[config.mk]
export PLATFORM = asap7
export DESIGN_NAME = seq_detect_prog
export DESIGN_NICKNAME = d
export VERILOG_FILES = /design/src/rtl/seq_detect_prog.sv
export SDC_FILE = /design/constraint.sdc
export NUM_CORES = 1
export LEC_CHECK = 0
export BUFFER_PORTS_ARGS = -buffer_cell BUFx2_ASAP7_75t_R
export CORE_ASPECT_RATIO = 0.8
export CORE_MARGIN = 1
export CORE_UTILIZATION = 45
export CORNER = TC
export CTS_BUF_LIST = BUFx8_ASAP7_75t_R
export DETAILED_ROUTE_END_ITERATION = 8
export GPL_TIMING_DRIVEN = 0
export HOLD_SLACK_MARGIN = 6.0
export PLACE_DENSITY = 0.67
export SLEW_MARGIN = 20
export SYNTH_ARGS = -nofsm -noshare
export SYNTH_HDL_FRONTEND = slang
export SYNTH_SLANG_ARGS = --single-unit
[constraint.sdc]
# times in ps, capacitances in fF
create_clock -name clk -period 490 [get_ports clk]
set_clock_uncertainty 5 [all_clocks]
set_input_delay 98 -clock clk [delete_from_list [all_inputs] [get_ports clk]]
set_output_delay 98 -clock clk [all_outputs]
set_load 1 [all_outputs]
[src/rtl/seq_detect_prog.sv]
// Runtime-programmable serial bit-sequence detector with overlap control,
// registered detect pulse and saturating match counter.
module seq_detect_prog #(
  parameter int                 MAX_LEN = 8,
  parameter int                 LEN_W   = 4,
  parameter int                 CNT_W   = 16,
  parameter logic [MAX_LEN-1:0] RST_PAT = MAX_LEN'(4'b1011),
  parameter int                 RST_LEN = 4,
  parameter bit                 RST_OVL = 1'b0
) (
  input  logic               clk,
  input  logic               rst,
  input  logic               din_vld,
  input  logic               din,
  input  logic               cfg_load,
  input  logic [MAX_LEN-1:0] cfg_pat,
  input  logic [LEN_W-1:0]   cfg_len,
  input  logic               cfg_ovl,
  input  logic               cnt_clr,
  output logic               det,
  output logic [CNT_W-1:0]   match_cnt,
  output logic [LEN_W-1:0]   cur_len
);

  typedef enum logic [1:0] {IDLE, FILL, ARMED} state_t;

  state_t             state, state_n;
  logic [MAX_LEN-1:0] pat, hist, hist_n, hist_d, mask;
  logic [LEN_W-1:0]   len, len_d, fill, fill_n, fill_d;
  logic               ovl;
  logic               match_p0;
  logic [CNT_W-1:0]   cnt;

  function automatic logic [LEN_W-1:0] clamp_len(input logic [LEN_W-1:0] l);
    if (int'(l) > MAX_LEN) return LEN_W'(MAX_LEN);
    return l;
  endfunction

  function automatic logic [LEN_W-1:0] fill_inc(input logic [LEN_W-1:0] f);
    if (int'(f) >= MAX_LEN) return f;
    return f + 1'b1;
  endfunction

  function automatic logic [CNT_W-1:0] sat_inc(input logic [CNT_W-1:0] c);
    return (&c) ? c : c + 1'b1;
  endfunction

  // Stage 0: candidate history, match decision and next fill/state
  always_comb begin
    hist_n   = {hist[MAX_LEN-2:0], din};
    fill_n   = fill_inc(fill);
    mask     = ~({MAX_LEN{1'b1}} << len);
    match_p0 = din_vld && !cfg_load && (len != '0) &&
               ((state == ARMED) || (fill_n >= len)) &&
               (((hist_n ^ pat) & mask) == '0);

    hist_d = hist;
    fill_d = fill;
    len_d  = len;
    if (cfg_load) begin
      hist_d = '0;
      fill_d = '0;
      len_d  = clamp_len(cfg_len);
    end else if (din_vld) begin
      hist_d = hist_n;
      fill_d = (match_p0 && !ovl) ? '0 : fill_n;
    end

    state_n = FILL;
    if (fill_d == '0)        state_n = IDLE;
    else if (fill_d >= len_d) state_n = ARMED;
  end

  always_ff @(posedge clk) begin
    if (rst) state <= IDLE;
    else     state <= state_n;
  end

  // Stage 1: registered history, config, detect pulse and counter
  always_ff @(posedge clk) begin
    if (rst) begin
      pat  <= RST_PAT;
      len  <= LEN_W'(RST_LEN);
      ovl  <= RST_OVL;
      hist <= '0;
      fill <= '0;
      det  <= 1'b0;
      cnt  <= '0;
    end else begin
      hist <= hist_d;
      fill <= fill_d;
      det  <= match_p0;
      if (cfg_load) begin
        pat <= cfg_pat;
        len <= len_d;
        ovl <= cfg_ovl;
      end
      if (cnt_clr)       cnt <= match_p0 ? CNT_W'(1) : '0;
      else if (match_p0) cnt <= sat_inc(cnt);
    end
  end

  assign match_cnt = cnt;
  assign cur_len   = len;

endmodule

==> results of run 1 <==
==> routing by layer <==
| metal | track usage [%] | routed length (um) | share of wire, % | vias to the layer above |
|---|---|---|---|---|
| M5 | 1.72 | 14 | 2.2 | 0 |
| M4 | 2.71 | 52 | 8.2 | 22 |
| M1 | - | - | - | 995 |
| M2 | 17.6 | 303 | 48 | 1331 |
| M7 | 0 | 0 | 0 | - |
| M6 | 0 | 0 | 0 | 0 |
| M3 | 12.0 | 264 | 42 | 105 |
==> path summary, 6_finish.rpt <==
kind | end | slack (ps) | from
min reg2reg | match_cnt[6] | 53 | match_cnt[6]
max | state[1] | 91 | fill[3]
min | match_cnt[6] | 53 | match_cnt[6]
max reg2reg | state[1] | 91 | fill[3]
==> registers in the layout, summed over array words and instances (netlist names) <==
signal,flops
cur_len,4
det,1
fill,4
hist,7
match_cnt,16
ovl,1
pat,8
state,2
==> per-stage QoR <==
stage	hold WS [ps]	utilization [%]	cells	total power (W)	area, sq um
floorplan	49.6	-	270	0.000137	34.3
global placement	52.2	52.7	365	0.000143	38.8
detailed placement	52.9	52.7	365	0.000143	38.8
CTS	53.0	54.2	372	0.000217	39.9
global route	54.8	54.2	372	0.000222	39.9
finish	53.2	54.2	372	0.000217	39.9
==> area by class of cell <==
class	count	area (sq um)	share of cell area, %
Tap cell	56	1.63	4.10
Multi-Input combinational cell	174	18.7	46.9
Clock inverter	1	0.0583	0.146
Inverter	41	1.90	4.75
Timing Repair Buffer	39	2.84	7.13
Sequential cell	43	12.5	31.5
Buffer	12	1.14	2.85
Clock buffer	6	1.05	2.63
==> worst max-delay path, stage by stage, from the launching register on <==
cell and delay (ps):
DFFHQNx1 77, INVx1 30, OR3x1 45, AOI22x1 19, AOI221x1 24, OA211x2 39, BUFx6f 22, OR4x1 46
AOI21x1 17, AO32x1 34, OA211x2 29
==> power by group <==
group	switching, W	leakage, nW	internal (W)
Sequential	0.00000267	9.52	0.000107
Combinational	0.0000144	25.8	0.0000157
Clock	0.0000343	1.48	0.0000422
Total	0.0000514	36.8	0.000165
==> synth_stat cells (all sizes together), types with 3 or more instances <==
cell type / instances
INV: 41
AO32: 3
NOR2: 8
AND2: 15
AO21: 14
OA211: 18
OA21: 6
AOI21: 5
OAI21: 6
OR2: 11
OR3: 9
AO22: 4
DFFHQN: 43
NAND2: 28
XNOR2: 15
AND3: 9
OR4: 8
BUF: 12
==> cells by family (layout without fill, tap and decap cells) <==
family | Yosys count | in the layout
DFF | 43 | 43
xor gates and xnor gates | 17 | 17
buffers and inverters | 53 | 99
AOI/OAI and AO/OA | 65 | 65
and+or+nand+nor | 92 | 92
==> summary.txt, run 1 <==
PwrDens - 5430 nW/um^2
die height - 9.81 um
Worst Path Arrival - 432 ps
RSZ-0062 raised after global routing - false
crit end category - flip-flop
hpwl dp - 483 um
starting density of the core - 46.6%
share of cells above drive strength 1 - 42.4%
Ports - 40
# Post-CTS Setup Buffers - 0
FF-to-FF path depth - 10
post-synthesis simple-gate area fraction - 24.8%
Top FF cell, synth - DFFHQNx1
synthesized-area fraction occupied by adder cells - 0%
Req. time, crit path - 523 ps
final setup violation count - 0
CP max FO - 8
setup ws final - 91.2 ps
I/O Buffers - 39
commonest non-fill, non-tap cell in the layout - BUFx2
FP Rows - 28
worst min-delay path category - flip-flop to flip-flop
CTS tree - built
clock tree buffer depth - 2
Routed Antenna Nets - 0
largest area contributor in the netlist - DFFHQNx1
YS warnings - 1
wire length per cell - 1.70 um
Syn Area/Cell - 0.127 sq um
Clk pin slew, worst setup/hold paths - 16 ps
Layout area overhead - 16.3%
WS Path Type - flip-flop to flip-flop
fin nets - 335
total grt overflow - 0
Synth Net Count - 289
sequential share of the synthesized area - 36.6%
post-synth top area share - 36.6%
Die W - 11.8 um
most frequent cells in the layout - BUFx2, DFFHQNx1, INVx1, NAND2x1, OA211x2
Cell Area, Synth - 34.3 sq um
XOR/XNOR Fraction of Synth Area - 7.95%
initial DRC count - 34
synthesized flop and latch total - 43
clock root buffer - BUFx8
slew margin rel. - 80.0%
core area - 73.5 sq um
Syn Inst Count - 270
hold-fix buffers at CTS - 0
post-synthesis compound-gate area fraction - 21.9%
Fillers - 384
post-CTS sizing - 0
DR pass1 iterations - 3
Num Clock Sinks - 43
vias in the first global route - 2301
htree depth - 2
share of flip-flops with an asynchronous set or reset - 0%
Hold Fails Final Rpt - 0
worst-skew pair later-pin latency - 48 ps
setup TNS - 0 ps
vias - 2453
Max VDD drop - 1.69 mV
CP Launch Type - flip-flop
status - complete, no violations
dpl ws - 73.8 ps
Total GRT Usage - 6.93%
main combinational cell family by area after synthesis - simple AND/OR/NAND/NOR gates
worst hold stages - 1
largest net degree at the start of global routing - 13
count of different cell masters after synthesis - 35
Max-Cap Viols - 0
Vias per Instance - 6.59
final wirelength - 634 um
Die ar. - 115 sq um
# DRC - 0
number of diodes - 0
Final Cycle Share - 81.4%
first-pass GRT wire length - 1040 um
fin. max-slew vios - 0
Leak - 36.8 nW
GP Congestion - 0.519
Slew @ Worst Pin - 63.9 ps
dominant cells by area after synthesis - DFFHQNx1, XNOR2x2, NAND2x1
fmax - 2510 MHz
post-layout minimum cycle time - 399 ps
clock buffer count from CTS - 5
Power figures use the tool's default switching activity.
==> inputs of run 2 (changes only) <==
--- a/config.mk
+++ b/config.mk
@@ -14,7 +14,7 @@
 export DETAILED_ROUTE_END_ITERATION = 8
 export GPL_TIMING_DRIVEN = 0
 export HOLD_SLACK_MARGIN = 6.0
-export PLACE_DENSITY = 0.67
+export PLACE_DENSITY = 0.69
 export SLEW_MARGIN = 20
 export SYNTH_ARGS = -nofsm -noshare
 export SYNTH_HDL_FRONTEND = slang
==> constraint.sdc (replaced) <==
# times in ps, capacitances in fF
create_clock -name clk -period 350 [get_ports clk]
set_clock_uncertainty 5 [all_clocks]
set_input_delay 70 -clock clk [delete_from_list [all_inputs] [get_ports clk]]
set_output_delay 70 -clock clk [all_outputs]
set_load 1 [all_outputs]
==> summary.txt, run 2 (synthesis results as in run 1) <==
status - finished with violations
failing checks - negative setup slack
total grt overflow - 0 (unchanged)
fin nets - 361 (+7.8%)
crit-path cells - XNOR2x2 > OR2x2 > AO32x1 > AND5x1 > OA211x2 > OR4x1 > AOI21x1 > AO32x1 > OA211x2
RSZ-0062 raised after global routing - true
setup ws final - -15.8 ps (-107 ps)
worst-skew pair later-pin latency - 49 ps (about the same)
register area - 12.6 sq um (+0.23%)
Total GRT Usage - 6.75% (-0.18 points)
# DRC - 0 (unchanged)
worst min-delay path category - primary input to flip-flop
Slew @ Worst Pin - 55.7 ps (-8.13 ps)
PwrDens - 7100 nW/um^2 (+31%)
max reg flops - 16 (unchanged)
Hold Worst Slack - 33.1 ps (-20.1 ps)
Clk pin slew, worst setup/hold paths - 18 ps (about the same)
final core utilization - 57.5% (+3.3 points)
starting density of the core - 46.6% (unchanged)
vias in the first global route - 2315 (+0.61%)
I/O Buffers - 39 (unchanged)
die height - 9.81 um (unchanged)
Leak - 42.2 nW (+15%)
clock buffer count from CTS - 5 (unchanged)
final setup violation count - 7 (+7)
htree depth - 2 (unchanged)
number of diodes - 0 (unchanged)
CTS tree - built
Die ar. - 115 sq um (unchanged)
M3 wire len - 282 um (+6.8%)
hold-fix buffers at CTS - 0 (unchanged)
wire length per cell - 1.60 um (-6.2%)
Cells after DPL - 365 (unchanged)
first-pass GRT wire length - 1020 um (-1.6%)
setup TNS - -52.1 ps (-52.1 ps)
max incr delay on CP - 59 ps (-18 ps)
vias - 2568 (+4.7%)
initial DRC count - 73 (+110%)
Final Cycle Share - 105% (+23 points)
fin. max-slew vios - 0 (unchanged)
most frequent cells in the layout - BUFx2, DFFHQNx1, INVx1, BUFx3, NAND2x1
Num Clock Sinks - 43 (unchanged)
CP Launch Type - flip-flop
clock tree buffer depth - 2 (unchanged)
Post-DP Area - 38.8 sq um (about the same)
commonest non-fill, non-tap cell in the layout - BUFx2
final wirelength - 638 um (+0.63%)
routed wl M4 - 63 um (+21%)
Die W - 11.8 um (unchanged)
slowest cell on the critical path - DFFHQNx1
Vias per Instance - 6.44 (-2.4%)
largest net degree at the start of global routing - 14 (+1)
slew margin rel. - 82.6% (+2.5 points)
Worst Path Arrival - 397 ps (-34 ps)
CP max FO - 6 (-2)
area of the multi-input gates - 18.7 sq um (unchanged)
DR pass1 iterations - 3 (unchanged)
Req. time, crit path - 382 ps (-141 ps)
routed length on M2 - 282 um (-6.9%)
final non-filler cell total - 399 (+7.3%)
share of cells above drive strength 1 - 47.5% (+5.1 points)
Routed Antenna Nets - 0 (unchanged)
Fillers - 393 (+2.3%)
post-layout minimum cycle time - 366 ps (-33.0 ps)
Max-Cap Viols - 0 (unchanged)
hpwl dp - 471 um (-2.5%)
Layout area overhead - 23.3%
Hold Fails Final Rpt - 0 (unchanged)
WS Path Type - flip-flop to flip-flop
Max VDD drop - 2.63 mV (+56%)
GP Congestion - 0.516 (-0.58%)
fmax - 2730 MHz (+9.0%)
crit end category - flip-flop
final instance area - 42.3 sq um (+6.0%)
Ports - 40 (unchanged)
core area - 73.5 sq um (unchanged)
clock root buffer - BUFx8
FP Rows - 28 (unchanged)
==> run 2: changes by cell type in the layout (fill, tap and decap cells not counted), sizes merged <==
cell / change
INV: +2
BUF: +25
==> run 2: critical path, delay by kind of cell, from the launching register on <==
family          cells  cell delay, ps
xor+xnor            1              40
simple gates        3              99
compound gates      5             149
flops               1              59
==> run 2: worst paths after layout <==
kind	slack (ps)	startpoint	cells after the start	endpoint
max	-16	hist[1]	9	state[1]
min	33	cnt_clr	2	match_cnt[15]
max reg2reg	-16	hist[1]	9	state[1]
min reg2reg	57	match_cnt[15]	1	match_cnt[15]
==> run 2: per-layer routing <==
metal  vias to the layer above  GRT usage (%)  share of wire (%)
M1                        1048              -                  -
M2                        1360           16.6                 44
M3                         143           12.0                 44
M4                          17           3.06                9.9
M5                           0           1.40                1.6
M6                           0              0                  0
M7                           -              0                  0
==> run 2: cell type report <==
| class | instances | share of cell area, % |
|---|---|---|
| Clock buffer | 5 | 2.07 |
| Clock inverter | 3 | 0.449 |
| Sequential cell | 43 | 29.7 |
| Tap cell | 56 | 3.86 |
| Buffer | 11 | 2.35 |
| Timing Repair Buffer | 66 | 12.7 |
| Multi-Input combinational cell | 174 | 44.3 |
| Inverter | 41 | 4.52 |
==> run 2: report_power, final <==
part           internal [W]  switching [W]  total [W]  leakage [nW]
clock network     0.0000514      0.0000505   0.000102          1.37
logic             0.0000241      0.0000204  0.0000446          31.1
registers          0.000150     0.00000347   0.000154          9.63
total              0.000226      0.0000744   0.000300          42.2
==> run 2: what timing repair did <==
item,in CTS,in global routing
endpoints found under the hold margin,0,0
setup buffers,18,9
resized for setup,2,3
setup endpoints to repair,8,9
pin swaps,17,14
==> run 2: through the flow <==
step / total power [W] / setup WS, ps
2_1_floorplan: 0.000191 / -19.6
3_3_place_gp: 0.000200 / -42.4
3_5_place_dp: 0.000201 / -43.0
4_1_cts: 0.000300 / -14.6
5_1_grt: 0.000307 / -19.5
6_report: 0.000300 / -15.8
==> inputs of run 3 (changes only) <==
--- a/config.mk
+++ b/config.mk
@@ -15,6 +15,7 @@
 export GPL_TIMING_DRIVEN = 0
 export HOLD_SLACK_MARGIN = 6.0
 export PLACE_DENSITY = 0.69
+export REMOVE_ABC_BUFFERS = 1
 export SLEW_MARGIN = 20
 export SYNTH_ARGS = -nofsm -noshare
 export SYNTH_HDL_FRONTEND = slang
==> summary.txt, run 3 (synthesis results as in run 1) <==
switching share of power - 24.1% (-0.72 points)
# DRC - 0 (unchanged)
Max-Cap Viols - 0 (unchanged)
total grt overflow - 0 (unchanged)
most frequent cells in the layout - BUFx2, DFFHQNx1, INVx1, NAND2x1, BUFx3
max reg flops - 16 (unchanged)
htree depth - 2 (unchanged)
Max VDD drop - 2.31 mV (-12%)
routed wl M4 - 57 um (-9.5%)
setup TNS - -98.6 ps (-46.5 ps)
Net Sw Power - 0.0000703 W (-5.5%)
largest net degree at the start of global routing - 25 (+11)
CTS tree - built
Die W - 11.8 um (unchanged)
Cells after DPL - 353 (-3.3%)
vias in the first global route - 2333 (+0.78%)
DR pass1 iterations - 3 (unchanged)
fmax - 2720 MHz (-0.69%)
M3 wire len - 282 um (unchanged)
fin nets - 346 (-4.2%)
hpwl dp - 439 um (-6.7%)
Post-DP Area - 37.6 sq um (-3.0%)
clock tree buffer depth - 2 (unchanged)
number of diodes - 0 (unchanged)
RR Startpoint - cur_len[2]
reg2reg end - state[1]
setup ws final - -18.3 ps (-2.55 ps)
WS Path Type - flip-flop to flip-flop
Req. time, crit path - 381 ps (about the same)
Total GRT Usage - 6.76% (about the same)
Ports - 40 (unchanged)
Hold EP - match_cnt[15]
Vias per Instance - 6.38 (-0.93%)
Final Cycle Share - 105% (+0.73 points)
FF-to-FF path depth - 9 (unchanged)
FP Rows - 28 (unchanged)
P_int - 0.000222 W (-1.7%)
worst-skew pair later-pin latency - 48 ps (about the same)
failing checks - negative setup slack
CP max FO - 7 (+1)
clock root buffer - BUFx8
routed length on M2 - 251 um (-11%)
starting density of the core - 46.6% (unchanged)
I/O Buffers - 39 (unchanged)
crit end category - flip-flop
Gate power share - 13.5% (-1.3 points)
Power, Total - 0.000292 W (-2.6%)
first-pass GRT wire length - 1030 um (+0.20%)
final setup violation count - 10 (+3)
CP Launch Type - flip-flop
post-layout minimum cycle time - 368 ps (+2.55 ps)
wire length per cell - 1.60 um (-0.23%)
Die ar. - 115 sq um (unchanged)
GP Congestion - 0.492 (-4.7%)
clock buffer count from CTS - 5 (unchanged)
hold-fix buffers at CTS - 0 (unchanged)
dpl ws - -145 ps (-102 ps)
final non-filler cell total - 383 (-4.0%)
final instance area - 40.8 sq um (-3.3%)
core area - 73.5 sq um (unchanged)
Seq pwr share - 53.1% (+1.9 points)
Worst Path Arrival - 399 ps (+2 ps)
PwrDens - 7160 nW/um^2 (+0.75%)
commonest non-fill, non-tap cell in the layout - BUFx2
status - finished with violations
Layout area overhead - 19.1%
Worst R2R Setup Slack - -18 ps (-3 ps)
Slew @ Worst Pin - 95.2 ps (+39.5 ps)
fin. max-slew vios - 0 (unchanged)
Hold Fails Final Rpt - 0 (unchanged)
vias - 2442 (-4.9%)
Clk pin slew, worst setup/hold paths - 16 ps (about the same)
clock power share - 33.4% (-0.5 points)
Num Clock Sinks - 43 (unchanged)
initial DRC count - 52 (-29%)
slew margin rel. - 70.3% (-12 points)
Routed Antenna Nets - 0 (unchanged)
worst hold stages - 2 (unchanged)
die height - 9.81 um (unchanged)
Hold Path Origin - cnt_clr
worst min-delay path category - primary input to flip-flop
share of cells above drive strength 1 - 45.9% (-1.7 points)
RSZ-0062 raised after global routing - true
final wirelength - 611 um (-4.2%)
Leak - 40.0 nW (-5.2%)
-- run 3: cell types whose count changed in the layout (fill, tap and decap cells not counted) --
cell      previous run  this run
DFFHQNx2             2         5
BUFx3               27        21
INVx2                6         4
INVx4                2         1
INVx3                0         2
BUFx6f               5         2
DFFHQNx1            41        38
BUFx2               45        39
-- run 3: layout make-up --
type	count	area, sq um
timing repair buffer	62	4.97
fill	404	32.6
clock buffer	5	0.875
sequential	43	12.6
clock inverter	2	0.117
multi-input combinational	174	18.7
inverter	41	1.92
tap	56	1.63
-- run 3: through the flow --
step	utilization, %	hold slack (ps)
after floorplan	-	49.6
after global placement	51.2	52.4
after detailed placement	51.2	52.6
after CTS	54.4	33.4
after global routing	55.6	33.2
final	55.6	33.3
-- run 3: how the worst max path moves through the flow --
stage                    end  startpoint  slack (ps)
3_5_place_dp   match_cnt[12]    cfg_load        -145
4_1_cts             state[1]  cur_len[2]         -17
6_report            state[1]  cur_len[2]         -18
5_1_grt             state[0]  cur_len[2]         -25
2_1_floorplan  match_cnt[12]    cfg_load         -64
3_3_place_gp   match_cnt[12]    cfg_load        -145
-- run 3: worst max-delay path, stage by stage, from the launching register on --
cell,delay (ps)
DFFHQNx2,77
AND2x4,30
AO21x1,21
AO32x1,27
AND5x1,26
OA211x2,44
OR4x1,47
AOI21x1,17
AO32x1,31
OA211x2,28
-- run 3: repair_timing --
item / CTS / global route
resized for setup: 6 / 3
pin swaps: 15 / 14
setup buffers: 15 / 8
setup endpoints to repair: 20 / 11
hold endpoints to repair: 0 / 0
-- run 3: power groups by stage --
stage / Clock [W] / Combinational [W] / Sequential (W)
6_report: 0.0000977 / 0.0000394 / 0.000155
5_1_grt: 0.000103 / 0.0000415 / 0.000155
4_1_cts: 0.0000990 / 0.0000394 / 0.000155
3_5_place_dp: 0 / 0.0000376 / 0.000160
3_3_place_gp: 0 / 0.0000374 / 0.000160
2_1_floorplan: 0 / 0.0000278 / 0.000159
-- run 3: routing by layer --
| metal | part of all wire, % | GRT usage (%) | vias up |
|---|---|---|---|
| M1 | - | - | 1017 |
| M2 | 41 | 16.0 | 1263 |
| M3 | 46 | 12.6 | 134 |
| M4 | 9.3 | 2.29 | 28 |
| M5 | 3.1 | 2.08 | 0 |
| M6 | 0 | 0 | 0 |
| M7 | 0 | 0 | - |
